Note: the PDK is modified. The flow below ran on ASAP7 with modified .lib files, in which the cells' delays, pin capacitances and power were randomly rescaled. The results are therefore not those of the original ASAP7. The other PDK files (.lef, .gds, wire RC) are unchanged.

==> src/rtl/wr_en_sync_fifo.sv <==
// Synchronous FIFO fed by the wr/en strobe pair, with a registered 1-cycle read port and sticky error flags.
// Optional WR_EN_EDGE_QUAL_EN: accept one push per contiguous wr&en-high interval instead of one per cycle.
module wr_en_sync_fifo #(
  parameter int DATA_W = 8,
  parameter int DEPTH = 4,
  localparam int CNT_W = $clog2(DEPTH + 1)
) (
  input  logic              clk,
  input  logic              rst,
  input  logic              wr,
  input  logic              en,
  input  logic [DATA_W-1:0] din,
  input  logic              rd,
  input  logic              clr_err,
  output logic [DATA_W-1:0] dout,
  output logic              dout_valid,
  output logic              full,
  output logic              empty,
  output logic [CNT_W-1:0]  count,
  output logic              overflow,
  output logic              underflow
);

  localparam int PTR_W = (DEPTH > 1) ? $clog2(DEPTH) : 1;

  logic [DATA_W-1:0] mem [DEPTH];
  logic [PTR_W-1:0]  wr_ptr;
  logic [PTR_W-1:0]  rd_ptr;
  logic              push_req;
  logic              pop_req;
  logic              push_acc;
  logic              pop_acc;

`ifdef WR_EN_EDGE_QUAL_EN
  logic wr_q;
  logic en_q;

  always_ff @(posedge clk or posedge rst) begin
    if (rst) begin
      wr_q <= 1'b0;
      en_q <= 1'b0;
    end else begin
      wr_q <= wr;
      en_q <= en;
    end
  end

  assign push_req = (wr & en) & ~(wr_q & en_q);
`else
  assign push_req = wr & en;
`endif

  assign pop_req  = rd;
  assign full     = (count == CNT_W'(DEPTH));
  assign empty    = (count == '0);
  assign pop_acc  = pop_req & ~empty;
  // A pop in the same cycle frees the slot, so a full FIFO can still take a push.
  assign push_acc = push_req & (~full | pop_acc);

  always_ff @(posedge clk) begin
    if (push_acc) mem[wr_ptr] <= din;
  end

  always_ff @(posedge clk or posedge rst) begin
    if (rst) begin
      wr_ptr     <= '0;
      rd_ptr     <= '0;
      count      <= '0;
      dout       <= '0;
      dout_valid <= 1'b0;
      overflow   <= 1'b0;
      underflow  <= 1'b0;
    end else begin
      dout_valid <= pop_acc;
      if (pop_acc) begin
        dout   <= mem[rd_ptr];
        rd_ptr <= rd_ptr + 1'b1;
      end
      if (push_acc) wr_ptr <= wr_ptr + 1'b1;

      case ({push_acc, pop_acc})
        2'b10:   count <= count + 1'b1;
        2'b01:   count <= count - 1'b1;
        default: count <= count;
      endcase

      if (clr_err)                   overflow <= 1'b0;
      else if (push_req & ~push_acc) overflow <= 1'b1;

      if (clr_err)                 underflow <= 1'b0;
      else if (pop_req & ~pop_acc) underflow <= 1'b1;
    end
  end

endmodule

==> config.mk <==
export PLATFORM = asap7
export DESIGN_NAME = wr_en_sync_fifo
export DESIGN_NICKNAME = d
export VERILOG_FILES = /design/src/rtl/wr_en_sync_fifo.sv
export SDC_FILE = /design/constraint.sdc
export NUM_CORES = 1
export LEC_CHECK = 0
export BUFFER_PORTS_ARGS = -buffer_cell BUFx2_ASAP7_75t_R
export CORE_MARGIN = 1.2
export CORE_UTILIZATION = 36
export CORNER = WC
export DETAILED_ROUTE_END_ITERATION = 7
export SLEW_MARGIN = 20
export SYNTH_ARGS = -nofsm -noshare
export SYNTH_HDL_FRONTEND = slang
export SYNTH_SLANG_ARGS = --single-unit
export WC_NLDM_LIB_FILES = /design/modified/asap7sc7p5t_AO_RVT_SS_nldm_211120.lib /design/modified/asap7sc7p5t_INVBUF_RVT_SS_nldm_220122.lib /design/modified/asap7sc7p5t_OA_RVT_SS_nldm_211120.lib /design/modified/asap7sc7p5t_SIMPLE_RVT_SS_nldm_211120.lib /design/modified/asap7sc7p5t_SEQ_RVT_SS_nldm_220123.lib
==> constraint.sdc <==
# times in ps, capacitances in fF
create_clock -name clk -period 1490 [get_ports clk]
set_input_delay 74.5 -clock clk [delete_from_list [all_inputs] [get_ports clk]]
set_output_delay 74.5 -clock clk [all_outputs]
set_load 2 [all_outputs]
==> asap7_excerpts/config.mk <==
# Excerpt of asap7/config.mk
# A value set with ?= is a default, which the design's own settings replace.
export DONT_USE_CELLS          = *x1p*_ASAP7* *xp*_ASAP7*
export DONT_USE_CELLS          += SDF* ICG*
export PLACE_DENSITY ?= 0.60
export MIN_ROUTING_LAYER       ?= M2
export MIN_CLK_ROUTING_LAYER   ?= M4
export MAX_ROUTING_LAYER       ?= M7
==> asap7_excerpts/tech.lef <==
# Excerpt of asap7/lef/asap7_tech_1x_201209.lef
LAYER M1
  TYPE ROUTING ;
  DIRECTION VERTICAL ;
  PITCH 0.036 ;
  WIDTH 0.018 ;
END M1
LAYER M2
  TYPE ROUTING ;
  DIRECTION HORIZONTAL ;
  WIDTH 0.018 ;
  PITCH 0.045 0.036 ;
END M2
LAYER M3
  TYPE ROUTING ;
  DIRECTION VERTICAL ;
  PITCH 0.036 ;
  WIDTH 0.018 ;
END M3
LAYER M4
  TYPE ROUTING ;
  DIRECTION HORIZONTAL ;
  PITCH 0.048 ;
  WIDTH 0.024 ;
END M4
LAYER M5
  TYPE ROUTING ;
  DIRECTION VERTICAL ;
  PITCH 0.048 ;
  WIDTH 0.024 ;
END M5
LAYER M6
  TYPE ROUTING ;
  DIRECTION HORIZONTAL ;
  PITCH 0.064 ;
  WIDTH 0.032 ;
END M6
LAYER M7
  TYPE ROUTING ;
  DIRECTION VERTICAL ;
  PITCH 0.064 ;
  WIDTH 0.032 ;
  TYPE ROUTING ;
  DIRECTION VERTICAL ;
END M7
# Excerpt of asap7/lef/asap7sc7p5t_28_R_1x_220121a.lef
SITE asap7sc7p5t
  CLASS CORE ;
  SIZE 0.054 BY 0.270 ;
END asap7sc7p5t
==> asap7_excerpts/setRC.tcl <==
# Excerpt of asap7/setRC.tcl
# kohm/um and fF/um, for estimates until the routed wires are extracted.
set_layer_rc -layer M2 -resistance 4.62311E-02 -capacitance 1.84542E-01
set_layer_rc -layer M3 -resistance 3.63251E-02 -capacitance 1.53955E-01
set_layer_rc -layer M4 -resistance 2.03083E-02 -capacitance 1.89434E-01
set_layer_rc -layer M5 -resistance 1.93005E-02 -capacitance 1.71593E-01
set_layer_rc -layer M6 -resistance 1.18619E-02 -capacitance 1.76146E-01
set_layer_rc -layer M7 -resistance 1.25311E-02 -capacitance 1.47030E-01
set_wire_rc -signal -resistance 3.23151E-02 -capacitance 1.73323E-01
set_wire_rc -clock -resistance 5.13971E-02 -capacitance 1.44549E-01
==> asap7_excerpts/modified/cells.lib <==
/* modified .lib: these are not the original PDK's values */
/* An excerpt, not the whole library; the values are the modified ones that the flow read. It holds,
   for a selection of cell families, the type with the most instances after synthesis (run 1). Some
   cells of the worst setup path after synthesis (run 1) are included. Delay tables are given for
   some arcs of that path, cut to the rows and columns near its slews and loads. Of an arc's
   conditions, only those that set its delay on the path are kept. Further tables are examples, with
   their first few index points only. Units and nominal conditions, the same in each file, are given
   once. Everything else is left out. */
/* /design/modified/asap7sc7p5t_AO_RVT_SS_nldm_211120.lib (modified) */
library (asap7sc7p5t_AO_RVT_SS_nldm_211120) {
  delay_model : table_lookup;
  capacitive_load_unit (1,ff);
  leakage_power_unit : "1pW";
  time_unit : "1ps";
  voltage_unit : "1V";
  input_threshold_pct_fall : 50;
  input_threshold_pct_rise : 50;
  nom_voltage : 0.63;
  output_threshold_pct_fall : 50;
  output_threshold_pct_rise : 50;
  slew_lower_threshold_pct_fall : 10;
  slew_lower_threshold_pct_rise : 10;
  slew_upper_threshold_pct_fall : 90;
  slew_upper_threshold_pct_rise : 90;
  lu_table_template (delay_template_7x7_x1) {
    variable_1 : input_net_transition;
    variable_2 : total_output_net_capacitance;
  }
  power_lut_template (power_template_7x7_x1) {
    variable_1 : input_transition_time;
    variable_2 : total_output_net_capacitance;
  }
  cell (AO21x1_ASAP7_75t_R) {
    area : 0.08748;
    leakage_power () {
      value : 1898.73;
    }
    pin (Y) {
      direction : output;
      function : "(A1 * A2) + (B)";
      timing () {
        related_pin : "B";
        timing_sense : positive_unate;
        timing_type : combinational;
        when : "(!A1 * A2)";
        cell_rise (delay_template_7x7_x1) {
          index_1 ("20, 40");
          index_2 ("0.72, 1.44");
          values ( \
            "39.5057, 47.2843", \
            "48.4693, 56.3584" \
          );
        }
      }
      internal_power () {
        related_pin : "B";
        when : "(!A1 * !A2)";
        rise_power (power_template_7x7_x1) {
          index_1 ("5, 10, 20");
          index_2 ("0.72, 1.44, 2.88");
          values ( \
            "0.0933012, 0.0963619, 0.098701", \
            "0.0905985, 0.0937777, 0.0963378", \
            "0.0856295, 0.0884424, 0.0916275" \
          );
        }
      }
    }
    pin (A1) {
      direction : input;
      capacitance : 0.401315;
    }
    pin (A2) {
      direction : input;
      capacitance : 0.412037;
    }
    pin (B) {
      direction : input;
      capacitance : 0.41273;
    }
  }
}
/* /design/modified/asap7sc7p5t_INVBUF_RVT_SS_nldm_220122.lib (modified) */
library (asap7sc7p5t_INVBUF_RVT_SS_nldm_211120) {
  lu_table_template (delay_template_7x7_x1) {
    variable_1 : input_net_transition;
    variable_2 : total_output_net_capacitance;
  }
  power_lut_template (power_template_7x7_x1) {
    variable_1 : input_transition_time;
    variable_2 : total_output_net_capacitance;
  }
  cell (BUFx2_ASAP7_75t_R) {
    area : 0.0729;
    leakage_power () {
      value : 2508.25;
    }
    pin (Y) {
      direction : output;
      function : "A";
      internal_power () {
        related_pin : "A";
        rise_power (power_template_7x7_x1) {
          index_1 ("5, 10");
          index_2 ("1.44, 2.88, 5.76");
          values ( \
            "0.214986, 0.224778, 0.232442", \
            "0.212014, 0.221478, 0.229223" \
          );
        }
      }
    }
    pin (A) {
      direction : input;
      capacitance : 0.41533;
    }
  }
  cell (BUFx6f_ASAP7_75t_R) {
    area : 0.1458;
    pin (Y) {
      direction : output;
      function : "A";
      timing () {
        related_pin : "A";
        timing_sense : positive_unate;
        timing_type : combinational;
        cell_rise (delay_template_7x7_x1) {
          index_1 ("20, 40");
          index_2 ("2.88, 5.76");
          values ( \
            "41.4836, 47.4559", \
            "51.9601, 57.8944" \
          );
        }
      }
    }
    pin (A) {
      direction : input;
      capacitance : 0.917777;
    }
  }
  cell (INVx1_ASAP7_75t_R) {
    area : 0.04374;
    leakage_power () {
      value : 1463.82;
    }
    pin (Y) {
      direction : output;
      function : "!A";
      timing () {
        related_pin : "A";
        timing_sense : negative_unate;
        timing_type : combinational;
        cell_rise (delay_template_7x7_x1) {
          index_1 ("5, 10, 20");
          index_2 ("0.72, 1.44, 2.88");
          values ( \
            "17.5868, 25.8832, 42.2653", \
            "20.7187, 29.0724, 45.4732", \
            "26.9217, 35.451, 51.8886" \
          );
        }
      }
    }
    pin (A) {
      direction : input;
      capacitance : 0.410924;
    }
  }
}
/* /design/modified/asap7sc7p5t_OA_RVT_SS_nldm_211120.lib (modified) */
library (asap7sc7p5t_OA_RVT_SS_nldm_211120) {
  lu_table_template (delay_template_7x7_x1) {
    variable_1 : input_net_transition;
    variable_2 : total_output_net_capacitance;
  }
  cell (OA21x2_ASAP7_75t_R) {
    area : 0.10206;
    leakage_power () {
      value : 3369.17;
    }
    pin (Y) {
      direction : output;
      function : "(A1 * B) + (A2 * B)";
    }
    pin (A1) {
      direction : input;
      capacitance : 0.374494;
    }
    pin (A2) {
      direction : input;
      capacitance : 0.396335;
    }
    pin (B) {
      direction : input;
      capacitance : 0.388074;
    }
  }
  cell (OA31x2_ASAP7_75t_R) {
    area : 0.2187;
    pin (Y) {
      direction : output;
      function : "(A1 * B1) + (A2 * B1) + (A3 * B1)";
      timing () {
        related_pin : "A3";
        timing_sense : positive_unate;
        timing_type : combinational;
        cell_rise (delay_template_7x7_x1) {
          index_1 ("20, 40, 80, 160");
          index_2 ("2.88, 5.76, 11.52");
          values ( \
            "57.5943, 70.4901, 94.0511", \
            "65.6934, 78.5532, 102.133", \
            "79.8292, 92.8719, 116.452", \
            "100.045, 113.34, 137.295" \
          );
        }
      }
    }
    pin (A1) {
      direction : input;
      capacitance : 0.59944;
    }
    pin (A2) {
      direction : input;
      capacitance : 0.602549;
    }
    pin (A3) {
      direction : input;
      capacitance : 0.732986;
    }
    pin (B1) {
      direction : input;
      capacitance : 0.340295;
    }
  }
}
/* /design/modified/asap7sc7p5t_SIMPLE_RVT_SS_nldm_211120.lib (modified) */
library (asap7sc7p5t_SIMPLE_RVT_SS_nldm_211120) {
  lu_table_template (delay_template_7x7_x1) {
    variable_1 : input_net_transition;
    variable_2 : total_output_net_capacitance;
  }
  cell (AND4x1_ASAP7_75t_R) {
    area : 0.10206;
    leakage_power () {
      value : 2974.31;
    }
    pin (Y) {
      direction : output;
      function : "(A * B * C * D)";
      timing () {
        related_pin : "D";
        timing_sense : positive_unate;
        timing_type : combinational;
        cell_rise (delay_template_7x7_x1) {
          index_1 ("20, 40, 80");
          index_2 ("0.72, 1.44");
          values ( \
            "54.7852, 62.4769", \
            "58.7533, 66.4045", \
            "65.1229, 73.0359" \
          );
        }
      }
    }
    pin (A) {
      direction : input;
      capacitance : 0.486694;
    }
    pin (B) {
      direction : input;
      capacitance : 0.449628;
    }
    pin (C) {
      direction : input;
      capacitance : 0.446432;
    }
    pin (D) {
      direction : input;
      capacitance : 0.463303;
    }
  }
  cell (NAND2x1_ASAP7_75t_R) {
    area : 0.08748;
    leakage_power () {
      value : 2376.37;
    }
    pin (Y) {
      direction : output;
      function : "(!A) + (!B)";
      timing () {
        related_pin : "A";
        timing_sense : negative_unate;
        timing_type : combinational;
        cell_rise (delay_template_7x7_x1) {
          index_1 ("20, 40");
          index_2 ("1.44, 2.88");
          values ( \
            "38.1836, 52.4885", \
            "49.4652, 64.0184" \
          );
        }
      }
    }
    pin (A) {
      direction : input;
      capacitance : 0.656678;
    }
    pin (B) {
      direction : input;
      capacitance : 0.656355;
    }
  }
  cell (NOR2x1_ASAP7_75t_R) {
    area : 0.08748;
    leakage_power () {
      value : 3557.15;
    }
    pin (Y) {
      direction : output;
      function : "(!A * !B)";
      timing () {
        related_pin : "A";
        timing_sense : negative_unate;
        timing_type : combinational;
        cell_rise (delay_template_7x7_x1) {
          index_1 ("5, 10");
          index_2 ("0.72, 1.44, 2.88");
          values ( \
            "17.4309, 23.2435, 34.7419", \
            "19.471, 25.3267, 36.8724" \
          );
        }
      }
    }
    pin (A) {
      direction : input;
      capacitance : 0.648741;
    }
    pin (B) {
      direction : input;
      capacitance : 0.659401;
    }
  }
  cell (OR3x1_ASAP7_75t_R) {
    area : 0.08748;
    leakage_power () {
      value : 2403.48;
    }
    pin (Y) {
      direction : output;
      function : "(A) + (B) + (C)";
      timing () {
        related_pin : "A";
        timing_sense : positive_unate;
        timing_type : combinational;
        cell_rise (delay_template_7x7_x1) {
          index_1 ("5, 10");
          index_2 ("0.72, 1.44, 2.88");
          values ( \
            "30.0312, 37.6392, 52.2177", \
            "32.7538, 40.3992, 55.0463" \
          );
        }
      }
    }
    pin (A) {
      direction : input;
      capacitance : 0.532704;
    }
    pin (B) {
      direction : input;
      capacitance : 0.495576;
    }
    pin (C) {
      direction : input;
      capacitance : 0.496081;
    }
  }
  cell (TIEHIx1_ASAP7_75t_R) {
    area : 0.04374;
    leakage_power () {
      value : 2.52788;
    }
    pin (H) {
      direction : output;
      function : "1";
    }
  }
  cell (XNOR2x2_ASAP7_75t_R) {
    area : 0.16038;
    leakage_power () {
      value : 7084.71;
    }
    pin (Y) {
      direction : output;
      function : "(A * B) + (!A * !B)";
      timing () {
        related_pin : "A";
        timing_sense : positive_unate;
        timing_type : combinational;
        when : "B";
        cell_rise (delay_template_7x7_x1) {
          index_1 ("5, 10");
          index_2 ("1.44, 2.88");
          values ( \
            "41.5714, 49.2434", \
            "43.2967, 50.9714" \
          );
        }
      }
    }
    pin (A) {
      direction : input;
      capacitance : 0.857081;
    }
    pin (B) {
      direction : input;
      capacitance : 0.815851;
    }
  }
}
/* /design/modified/asap7sc7p5t_SEQ_RVT_SS_nldm_220123.lib (modified) */
library (asap7sc7p5t_SEQ_RVT_SS_nldm_220123) {
  lu_table_template (delay_template_7x7) {
    variable_1 : input_net_transition;
    variable_2 : total_output_net_capacitance;
  }
  power_lut_template (passive_power_template_7x1) {
    variable_1 : input_transition_time;
  }
  cell (DFFASRHQNx1_ASAP7_75t_R) {
    area : 0.37908;
    pin (QN) {
      direction : output;
      function : "IQN";
      timing () {
        related_pin : "CLK";
        timing_sense : non_unate;
        timing_type : rising_edge;
        cell_fall (delay_template_7x7) {
          index_1 ("5, 10");
          index_2 ("0.72, 1.44");
          values ( \
            "85.9695, 95.9773", \
            "87.9298, 97.9602" \
          );
        }
      }
    }
    pin (CLK) {
      direction : input;
      capacitance : 0.438322;
    }
    pin (D) {
      direction : input;
      capacitance : 0.533089;
    }
    pin (RESETN) {
      direction : input;
      capacitance : 0.711065;
    }
    pin (SETN) {
      direction : input;
      capacitance : 1.03667;
    }
    ff (IQN,IQNN) {
      clear : "!SETN";
      clocked_on : "CLK";
      next_state : "!D";
      preset : "!RESETN";
    }
  }
  cell (DFFHQNx1_ASAP7_75t_R) {
    area : 0.2916;
    leakage_power () {
      value : 4092.71;
    }
    pin (QN) {
      direction : output;
      function : "IQN";
    }
    pin (CLK) {
      direction : input;
      capacitance : 0.451104;
      internal_power () {
        when : "(!D * !QN)";
        fall_power (passive_power_template_7x1) {
          index_1 ("5, 10, 20");
          values ( \
            "0.618284, 0.615403, 0.60979" \
          );
        }
      }
    }
    pin (D) {
      direction : input;
      capacitance : 0.529973;
    }
    ff (IQN,IQNN) {
      clocked_on : "CLK";
      next_state : "!D";
    }
  }
}
# results with the modified .lib
Cells and area after synthesis (run 1), for the excerpt's cell types
{ "synth_cells_by_type": {"columns": ["lib_cell", "n", "total_area_um2"], "rows": [
  ["INVx1", 39, 1.706],
  ["BUFx2", 34, 2.479],
  ["DFFHQNx1", 32, 9.331],
  ["AO21x1", 28, 2.449],
  ["DFFASRHQNx1", 18, 6.823],
  ["AND4x1", 18, 1.837],
  ["OA21x2", 18, 1.837],
  ["NAND2x1", 18, 1.575],
  ["BUFx6f", 15, 2.187],
  ["OR3x1", 12, 1.050],
  ["NOR2x1", 11, 0.962],
  ["XNOR2x2", 4, 0.642],
  ["OA31x2", 2, 0.437],
  ["TIEHIx1", 1, 0.044],
  ["types not in the excerpt (15)", 58, 6.080],
  ["all cells", 308, 39.439]
]} }

Cell delays on the worst setup path before layout (run 1)
OpenSTA, ideal clock, no wires.
{ "synth_path_start": {"path_type": "reg2reg", "launch_clk_at_ps": 0.0} }
{ "synth_path_arcs": {"columns": ["lib_cell", "arc", "edge_in_out", "input_transition_ps", "load_cap_fF", "cell_delay_ps", "t_out_ps"], "rows": [
  ["DFFASRHQNx1", "CLK -> QN", "rise -> fall", 0.0, 0.92, 86.7, 86.7],
  ["BUFx6f", "A -> Y", "fall -> fall", 40.4, 4.75, 60.4, 147.2],
  ["NAND2x1", "A -> Y", "fall -> rise", 25.5, 1.95, 46.3, 193.5],
  ["OA31x2", "A3 -> Y", "rise -> rise", 60.8, 4.17, 78.9, 272.4],
  ["BUFx3", "A -> Y", "rise -> rise", 49.0, 4.99, 71.2, 343.5],
  ["AND4x1", "D -> Y", "rise -> rise", 48.7, 0.41, 56.8, 400.3],
  ["AO21x1", "B -> Y", "rise -> rise", 24.1, 0.92, 43.5, 443.8],
  ["BUFx6f", "A -> Y", "rise -> rise", 33.1, 0.53, 43.5, 487.3]
]} }
{ "synth_path_end": {"arrival_ps": 487.3, "required_time_ps": 1459.6, "slack_ps": 972.4} }

# results with the modified .lib
==> out/results.md, run 1 <==
### Power and ir drop
- 1440 uV — highest ir drop seen on vdd
- 177 uW — total power draw
- 615 nW — leakage power figure
- 4320 nW/um^2 — power per cell area

### Timing
- 947 ps — worst setup margin
- 36.4% — final period utilization
- 30.7% — max_slew headroom
- 0 — final number of setup-violating endpoints
- 222 ps — worst slew pin tran
- 0 ps — Total Neg Setup Slack
- 1.84 GHz — achievable clock frequency
- no — RSZ-0062 raised after global routing
- 0 — Final Hold Violating Endpoints
- 0 — total count of max-transition violations in the final report
- 543 ps — minimum clock period after layout
- 14.3 ps — worst clock skew on the final layout

### Clock network
- 2 — Clock H-tree levels
- 140 ps — worst-skew pair later-pin latency
- 0 — number of gates given a new drive strength after cts
- 101 ps — clock-pin slew on the worst setup and hold paths
- 5 — Num CTS Buffers
- 50 — number of clock sinks
- 2 — largest buffer count on any clock path
- 11 — count of hold buffers inserted by post-cts repair
- BUFx2 — CTS Root Buffer Type
- done — clock tree from TritonCTS
- 0 — Setup Buffers After CTS

### Floorplanning
- 36.9% — effective utilization at floorplan
- 166 um^2 — die footprint
- 38 — floorplan row count
- 12.9 um — die boundary height
- 30 — number of ports placed on the die boundary
- 12.9 um — Die X-Extent
- 107 um^2 — CORE AREA

### Setup path
- output port — nature of the critical path endpoint
- 468 ps — endpoint arrival time on the critical path
- DFFASRHQNx1 — critical-path cell with the highest stage delay
- register to output port — Setup CP Type
- AND3x1 -> BUFx2 — cell-by-cell listing of the critical path
- 9 — critical-path maximum fanout
- 167 ps — Largest stage delay, worst path
- register — nature of the critical path startpoint
- 1416 ps — required time at the worst-slack endpoint

### Place
- 486 um — hpwl dp
- 29 — PortBufs
- 372 — DP Cell Count
- 965 ps — worst slack at placement
- 39.1 um^2 — placed instance area
- 0.551 — RePlAce Congestion

### Routing
- 1.70 um — post-detailed-route wirelength per cell
- 53 — DRT iter0 DRCs
- 6.13 — average via count per standard cell
- 668 um — Final Routed Wirelength
- 3 — detailed-router iteration count before antenna repair
- 0 — Post-DRT Antenna Nets
- 2,414 — vias
- 0 — drc violations

### Yosys
- 308 — instance count of the mapped netlist
- 39.4 um^2 — cell area after synthesis
- buffers and inverters — main combinational cell family by area after synthesis
- 2.03% — xor/xnor cell area share of the yosys netlist
- 1 — number of warnings issued by yosys
- 0.128 um^2 — average cell area after synthesis
- 19.1% — complex-gate fraction of the synthesized area
- 50 — post-synthesis register bit count
- DFFHQNx1 — library cell occupying the most area in the post-synthesis netlist
- 18.5% — area share of and/or/nand/nor cells after synthesis
- 41.0% — proportion of synthesized chip area in sequential cells
- 0% — Adder-Cell Fraction of Synth Area
- 29 — number of different library cells in the post-synthesis netlist
- 23.7% — share of the synthesized area in the top cell type
- DFFHQNx1 (24%), DFFASRHQNx1 (17%), BUFx2 (6.3%) — leading post-synthesis cells by cell area

### GRT
- 5.07% — total track usage
- 2,235 — vias in the first global route
- 0 — global-route congestion overflow total
- 1.08 mm — first-pass GRT wire length
- 34 — maximum number of pins on one net before global-route repair

### Finish
- BUFx2 — most common cell after layout, fill and taps aside
- BUFx2 (46), INVx1 (39), DFFHQNx1 (32) — commonest cells after routing, fill and taps aside
- 565 — number of filler instances in the final layout
- 394 — non-filler cells in the finished layout
- 331 — nets
- 0 — number of inserted diodes
- 15.6 um^2 — total area of multi-input combinational cells
- 3.59% — area growth from synthesis to layout
- 33.6% — fraction of layout cells with a size suffix above 1
- 16.2 um^2 — register cell area after layout
- 40.9 um^2 — design area

### Job
- 0 — # Max-Cap Violations

### Run status
- complete, no violations — run status

### Worst hold path
- input port to register — worst hold-check path type

[critical path, delay by kind of cell (launching register included)]
| family | cells | cell delay [ps] |
|---|---|---|
| and+or+nand+nor | 1 | 90 |
| buffers and inverters | 1 | 72 |
| DFF | 1 | 167 |
[power breakdown]
| group | leakage [nW] | switching (mW) | internal (mW) | total, mW |
|---|---|---|---|---|
| logic | 418 | 0.0263 | 0.0461 | 0.0728 |
| clock network | 13.3 | 0.00968 | 0.00601 | 0.0157 |
| registers | 183 | 0.00977 | 0.0783 | 0.0882 |
[routing by layer]
layer | track usage (%) | wire length (um) | vias up
M5 | 2.23 | 32 | 0
M1 | - | - | 981
M2 | 11.7 | 269 | 1292
M3 | 9.73 | 316 | 116
M7 | 0 | 0 | -
M6 | 0 | 0 | 0
M4 | 1.25 | 49 | 25
[metrics by stage]
step,util [%],hold slack (ps)
floorplan,-,66.9
global placement,36.5,98.7
detailed placement,36.5,100
CTS,37.9,3.20
global route,38.2,0.265
finish,38.2,9.91
[cell families after synthesis]
family | Yosys count
AO/OA/AOI/OAI | 71
AND/OR/NAND/NOR | 78
other | 1
buffers and inverters | 103
flip-flops | 50
XOR/XNOR | 5
[cell usage after synthesis]
master / n
INVx2: 2
OA31x2: 2
NOR2x1: 11
XNOR2x2: 4
AO21x1: 28
NAND2x1: 18
AOI21x1: 4
AND2x4: 1
INVx1: 39
OR3x2: 1
OR2x2: 1
BUFx3: 10
OR3x1: 12
BUFx6f: 15
OA211x2: 17
DFFHQNx1: 32
INVx3: 1
TIEHIx1: 1
AND2x2: 4
AND3x1: 3
OA21x2: 18
AND4x1: 18
OR4x1: 9
INVx4: 2
AO22x1: 1
BUFx2: 34
XOR2x2: 1
DFFASRHQNx1: 18
AO31x2: 1
[area by class of cell]
cell class / count / area share (%)
Tap cell: 76 / 5.42
Clock buffer: 6 / 1.11
Sequential cell: 50 / 39.5
Tie cell: 18 / 1.93
Timing Repair Buffer: 44 / 8.24
Inverter: 44 / 5.10
Multi-Input combinational cell: 154 / 38.3
Clock inverter: 2 / 0.393
[final timing paths]
| path | startpoint | endpoint | slack (ps) | depth (start not counted) |
|---|---|---|---|---|
| worst max register to register | count[0]$_DFFE_PP0P_ | mem[3][6]$_DFFE_PP_ | 950 | 4 |
| worst min register to register | overflow$_DFFE_PP0P_ | overflow$_DFFE_PP0P_ | 96 | 1 |
| max in group asynchronous | rst | wr_ptr[0]$_DFFE_PP0P_ | 1349 | 5 |
| min in group asynchronous | rst | dout[2]$_DFFE_PP0P_ | 26 | 4 |
| worst max-delay path | count[2]$_DFFE_PP0P_ | empty | 947 | 2 |
| worst min-delay path | rd | underflow$_DFFE_PP0P_ | 10 | 3 |
[registers in the layout, summed over array words and instances (netlist names)]
| name | count |
|---|---|
| overflow | 1 |
| count | 3 |
| dout | 8 |
| underflow | 1 |
| mem | 32 |
| rd_ptr | 2 |
| dout_valid | 1 |
| wr_ptr | 2 |
No activity file was read; power rests on OpenSTA's default activity.
==> run 2, diff against run 1 <==
- ABC_AREA: default -> 1
- clock period: 1490 -> 510 ps (I/O delays scaled with it)
# results with the modified .lib
==> run 2 against run 1 <==
Compared with the run above: final cell count rose by 16%; first-iteration DRC count fell by 19%; area after synthesis fell by 1.5%; clock skew rose by 3.1 ps; wire length fell by 3.7%; hold slack improved by 14 ps; synthesized cell count fell by 0.97%; via count rose by 2.8%; highest routed layer unchanged.
==> out/results.md, run 2 <==
### Run status
- complete, no violations — run status

### Job
- 0 — # Max-Cap Violations

### Setup path
- 480 ps — endpoint arrival time on the critical path
- DFFASRHQNx1 — critical-path cell with the highest stage delay
- register — nature of the critical path startpoint
- output port — nature of the critical path endpoint
- register to output port — Setup CP Type
- BUFx6f — Critical Path Most Common Cell
- flip-flops — family with the most delay on the worst path
- 2 — number of buffer and inverter instances along the worst setup path
- 485 ps — required time at the worst-slack endpoint
- 3 — critical-path maximum fanout
- 140 ps — Largest stage delay, worst path
- NAND2x2 -> BUFx6f -> NOR2x2 -> BUFx6f — cell-by-cell listing of the critical path

### Place
- 29 — PortBufs
- 0.536 — RePlAce Congestion
- 468 um — hpwl dp

### Timing
- yes — RSZ-0062 raised after global routing
- 24.0 ps — worst hold margin
- 17.4 ps — worst clock skew on the final layout
- 0 — Final Hold Violating Endpoints
- 1.98 GHz — achievable clock frequency
- 0 — final number of setup-violating endpoints
- 212 ps — worst slew pin tran
- 99.1% — final period utilization
- 0 ps — Total Neg Setup Slack
- 0 — total count of max-transition violations in the final report
- 505 ps — minimum clock period after layout
- 33.7% — max_slew headroom

### Clock network
- 2 — Clock H-tree levels
- 5 — Num CTS Buffers
- 141 ps — worst-skew pair later-pin latency
- done — clock tree from TritonCTS
- 2 — largest buffer count on any clock path
- 111 ps — clock-pin slew on the worst setup and hold paths
- 50 — number of clock sinks
- BUFx2 — CTS Root Buffer Type

### Yosys
- 38.8 um^2 — cell area after synthesis
- 36.0% — Async SR Flop Fraction
- 0.127 um^2 — average cell area after synthesis
- 41.6% — proportion of synthesized chip area in sequential cells
- DFFHQNx1 — Most used DFF post-synth
- DFFHQNx1 (24%), DFFASRHQNx1 (18%), NOR2x1 (11%) — leading post-synthesis cells by cell area
- 50 — post-synthesis register bit count
- INVx1 — most instantiated library cell after synthesis
- INVx1 (54), NOR2x1 (47), NAND2x1 (40) — top cells by count, synth
- 28 — number of different library cells in the post-synthesis netlist
- 1 — number of warnings issued by yosys
- 24.0% — share of the synthesized area in the top cell type
- 305 — instance count of the mapped netlist
- DFFHQNx1 — library cell occupying the most area in the post-synthesis netlist

### Finish
- BUFx2 (59), INVx1 (53), NOR2x1 (47) — commonest cells after routing, fill and taps aside
- 20.2% — area growth from synthesis to layout
- mem — register containing the most flip-flops in the final layout
- mem (32), dout (8), count (3) — top flop regs
- 397 — nets
- 580 — number of filler instances in the final layout
- 30.5% — fraction of layout cells with a size suffix above 1
- BUFx2 — most common cell after layout, fill and taps aside
- 32 — flip-flop count of the largest register, all copies and words added
- 0 — number of inserted diodes

### Power and ir drop
- 27.6% — switching share of power
- 161 uW — Psw
- 421 uW — internal power
- 12,500 nW/um^2 — power per cell area
- 43.1% — sequential share of power
- 47.0% — share of total power in combinational logic
- 775 nW — leakage power figure
- 4050 uV — highest ir drop seen on vdd
- 9.9% — clock network fraction of design power

### Routing
- 0 — Post-DRT Antenna Nets
- 43 — DRT iter0 DRCs
- 5.42 — average via count per standard cell
- 643 um — Final Routed Wirelength
- 0 — drc violations
- 2,482 — vias
- 1.40 um — post-detailed-route wirelength per cell
- 3 — detailed-router iteration count before antenna repair

### GRT
- 34 — maximum number of pins on one net before global-route repair
- 2,302 — vias in the first global route
- 4.89% — total track usage
- 1.06 mm — first-pass GRT wire length
- 0 — global-route congestion overflow total

### Worst hold path
- input port to async pin — worst hold-check path type

### Floorplanning
- 164 um^2 — die footprint
- 30 — number of ports placed on the die boundary
- 103 um^2 — CORE AREA
- 37.7% — effective utilization at floorplan
- 12.8 um — die boundary height
- 37 — floorplan row count
- 12.8 um — Die X-Extent

[run 2: cell types whose count changed after synthesis, sizes merged, moves of 17 or more]
cell   change
AO21      -17
OAI21     +25
NAND2     +26
BUF       -42
NOR2      +41
OA211     -17
[run 2: final timing paths]
check                                     start                    end  cells after the start  slack, ps
min reg2reg                 mem[1][6]$_DFFE_PP_    mem[1][6]$_DFFE_PP_                      1         79
max                        count[1]$_DFFE_PP0P_                  empty                      4          5
min in group clk                         din[5]    mem[3][5]$_DFFE_PP_                      5         25
max reg2reg                count[2]$_DFFE_PP0P_  wr_ptr[1]$_DFFE_PP0P_                      6         25
min                                         rst   count[2]$_DFFE_PP0P_                      4         24
max in group asynchronous                   rst  wr_ptr[1]$_DFFE_PP0P_                      4        421
[run 2: cell families after synthesis]
logic type | synth area share [%]
simple gates | 31.0
buf+inv | 10.8
xor+xnor | 2.06
flops | 41.6
other cells | 0.113
compound gates | 14.4
[run 2: layer usage]
metal	share of wire (%)	global-route usage, %	wire, um
M7	0	0	0
M6	0	0	0
M5	3.0	1.37	19
M4	4.4	1.52	28
M3	48	9.29	306
M2	45	11.7	289
[run 2: final cells by class]
type / instances / area (um^2) / share of cell area (%)
clock inverters: 1 / 0.0437 / 0.0937
well taps: 74 / 2.16 / 4.62
inverters: 56 / 2.52 / 5.40
multi-input cells: 183 / 18.8 / 40.2
flip-flops and latches: 50 / 16.2 / 34.6
tie cells: 18 / 0.787 / 1.69
clock buffers: 7 / 0.729 / 1.56
repair buffers: 69 / 5.54 / 11.9
[run 2: metrics by stage]
step	utilization [%]	instance area (um^2)	total power, mW	instances	worst slack, ps
final	45.3	46.7	0.583	458	4.81
after global routing	45.3	46.7	0.607	458	-18.2
after CTS	44.5	45.8	0.581	450	-1.90
after detailed placement	41.7	43.0	0.513	417	25.8
after global placement	41.7	43.0	0.511	417	33.3
after floorplan	-	39.6	0.474	322	10.8
[run 2: worst register-to-register path: stages, from the launching register on]
cell,delay (ps)
DFFASRHQNx1,141
BUFx6f,64
NOR3x2,32
NOR2x2,50
BUFx3,79
NAND2x1,31
AO21x1,55
[run 2: power groups by stage]
stage	Sequential, mW	Combinational (mW)	Clock (mW)
6_report	0.251	0.274	0.0576
5_1_grt	0.255	0.290	0.0615
4_1_cts	0.252	0.270	0.0589
3_5_place_dp	0.257	0.256	0
3_3_place_gp	0.256	0.255	0
2_1_floorplan	0.252	0.222	0
[run 2: repair_timing]
item                                    4_1_cts  5_1_grt
pin swaps                                     1        1
hold buffers                                 22        5
endpoints found under the hold margin        50        4
cloned                                        1        1
setup buffers                                 2        2
endpoints found under the setup margin        2       22
gates resized for setup                       5        6
==> run 3, diff against run 2 <==
==> constraint.sdc (replaced) <==
# times in ps, capacitances in fF
create_clock -name clk -period 510 [get_ports clk]
set_input_delay 102 -clock clk [delete_from_list [all_inputs] [get_ports clk]]
set_output_delay 102 -clock clk [all_outputs]
set_load 2 [all_outputs]
# results with the modified .lib
==> run 3 against run 2 <==
Compared with the run above: the flow now finishes with violations (negative setup slack); die area did not move; design area rose by 5.7%; sequential power about the same; non-clock buffer count up 5; core utilization increased by 2.6 points; maximum frequency down 10%; wire length increased by 1.4%; largest cell class unchanged.
==> out/results.md, run 3 (synthesis results as in run 2) <==
### GRT
- 0 — global-route congestion overflow total
- 1.10 mm — first-pass GRT wire length
- 34 — maximum number of pins on one net before global-route repair
- 5.12% — total track usage
- 2,321 — vias in the first global route

### Timing
- 563 ps — minimum clock period after layout
- 0 — total count of max-transition violations in the final report
- 46 — final number of setup-violating endpoints
- 1.78 GHz — achievable clock frequency
- 55.1% — max_slew headroom
- 19.6 ps — worst clock skew on the final layout
- -1194 ps — Total Neg Setup Slack
- -53.3 ps — worst setup margin
- 9.73 ps — worst hold margin
- 144 ps — worst slew pin tran
- 0 — Final Hold Violating Endpoints
- 110% — final period utilization
- yes — RSZ-0062 raised after global routing

### Setup path
- DFFASRHQNx1 — critical-path cell with the highest stage delay
- count[1]$_DFFE_PP0P_ — Critical R2R Launch
- register — nature of the critical path endpoint
- 618 ps — required time at the worst-slack endpoint
- 130 ps — Largest stage delay, worst path
- register to register — Setup CP Type
- 672 ps — endpoint arrival time on the critical path
- NAND2x2 -> BUFx3 -> BUFx6f -> OAI21x1 -> BUFx3 -> NOR3x1 -> NOR2x1 -> OAI21x1 -> NAND2x2 — cell-by-cell listing of the critical path
- register — nature of the critical path startpoint
- 7 — critical-path maximum fanout
- count[1]$_DFFE_PP0P_ — Critical Path Source

### Routing
- 41 — DRT iter0 DRCs
- 2,529 — vias
- 5.47 — average via count per standard cell
- 1.41 um — post-detailed-route wirelength per cell
- 0 — drc violations
- 290 um — post-route M2 wirelength
- 305 um — WL M3
- 0 — Post-DRT Antenna Nets
- 652 um — Final Routed Wirelength
- 30 um — amount of wire on M4 after detailed routing
- 2 — detailed-router iteration count before antenna repair

### Finish
- INVx1 — most common cell after layout, fill and taps aside
- INVx1 (51), BUFx2 (40), NAND2x1 (36) — commonest cells after routing, fill and taps aside
- 401 — nets
- 32 — flip-flop count of the largest register, all copies and words added
- 27.1% — area growth from synthesis to layout
- mem — register containing the most flip-flops in the final layout
- 36.3% — fraction of layout cells with a size suffix above 1
- 0 — number of inserted diodes
- mem (32), dout (8), count (3) — top flop regs
- 462 — non-filler cells in the finished layout

### Clock network
- 145 ps — worst-skew pair later-pin latency
- 119 ps — clock-pin slew on the worst setup and hold paths
- BUFx2 — CTS Root Buffer Type
- done — clock tree from TritonCTS
- 2 — largest buffer count on any clock path
- 2 — Clock H-tree levels
- 5 — Num CTS Buffers
- 50 — number of clock sinks

### Floorplanning
- 12.8 um — die boundary height
- 103 um^2 — CORE AREA
- 12.8 um — Die X-Extent
- 164 um^2 — die footprint
- 30 — number of ports placed on the die boundary
- 37 — floorplan row count
- 37.7% — effective utilization at floorplan

### Power and ir drop
- 3650 uV — highest ir drop seen on vdd
- 622 uW — total power draw
- 882 nW — leakage power figure
- 12,600 nW/um^2 — power per cell area

### Place
- 477 um — hpwl dp
- 0.533 — RePlAce Congestion
- 19.8 ps — worst slack at placement
- 419 — DP Cell Count
- 29 — PortBufs

### Run status
- finished, violations left — run status
- negative setup slack — violations in the final reports

### Worst hold path
- input port to async pin — worst hold-check path type

### Job
- 0 — # Max-Cap Violations

==> run 3: cell types whose count changed in the layout (fill, tap and decap cells not counted), moves of 2 or more <==
| cell | before | now |
|---|---|---|
| AND3x4 | 0 | 2 |
| INVx4 | 0 | 3 |
| INVx1 | 53 | 51 |
| BUFx2 | 59 | 40 |
| AND3x2 | 2 | 0 |
| BUFx6f | 5 | 16 |
| NOR2x1 | 47 | 33 |
| NAND2x2 | 4 | 8 |
| BUFx3 | 10 | 23 |
| NOR2x2 | 7 | 20 |
| NAND2x1 | 40 | 36 |
==> run 3: through the flow <==
stage / utilization [%] / cell area (um^2)
5_1_grt: 47.9 / 49.4
3_3_place_gp: 41.8 / 43.1
4_1_cts: 44.6 / 46.0
2_1_floorplan: - / 39.6
6_report: 47.9 / 49.4
3_5_place_dp: 42.0 / 43.2
==> run 3: worst paths after layout <==
path                                    endpoint  slack, ps  depth (start not counted)
setup reg to reg            count[2]$_DFFE_PP0P_        -53                          9
max in group asynchronous  rd_ptr[1]$_DFFE_PP0P_        319                          5
hold / removal              count[0]$_DFFE_PP0P_         10                          3
hold reg to reg              mem[1][1]$_DFFE_PP_         79                          1
setup / recovery            count[2]$_DFFE_PP0P_        -53                          9
min in group clk            dout_valid$_DFF_PP0_         33                          3
==> run 3: worst max-delay path: cells and delay by family, from the launching register on <==
kind / cells / cell delay, ps
buffers and inverters: 3 / 185
DFF: 1 / 130
and+or+nand+nor: 4 / 111
AOI/OAI and AO/OA: 2 / 100
==> run 3: cell type report <==
type                    count  area [um^2]
fillers                   561         53.7
repair buffers             74         6.90
clock inverters             3        0.510
tie cells                  18        0.787
flip-flops and latches     50         16.2
inverters                  56         2.60
multi-input cells         182         19.9
well taps                  74         2.16
clock buffers               5        0.365
==> run 3: power by group <==
| group | internal [mW] | switching, mW | total, mW | leakage [nW] |
|---|---|---|---|---|
| Clock | 0.0172 | 0.0305 | 0.0477 | 18.7 |
| Combinational | 0.200 | 0.122 | 0.322 | 679 |
| Sequential | 0.230 | 0.0211 | 0.252 | 184 |
| Total | 0.448 | 0.173 | 0.622 | 882 |
==> run 3: repair_timing <==
action / 4_1_cts / 5_1_grt
pin swaps: 2 / 12
hold buffers: 4 / 6
hold endpoints to repair: 7 / 14
gates cloned: 1 / 1
setup buffers: 11 / 10
gates resized for setup: 19 / 31
endpoints found under the setup margin: 6 / 46
==> run 3: routing by layer <==
metal / up-vias / part of all wire [%] / GRT usage [%]
M3: 74 / 47 / 9.40
M1: 1082 / - / -
M4: 24 / 4.6 / 1.55
M6: 0 / 0 / 0
M2: 1349 / 44 / 12.5
M5: 0 / 3.8 / 1.67
M7: - / 0 / 0
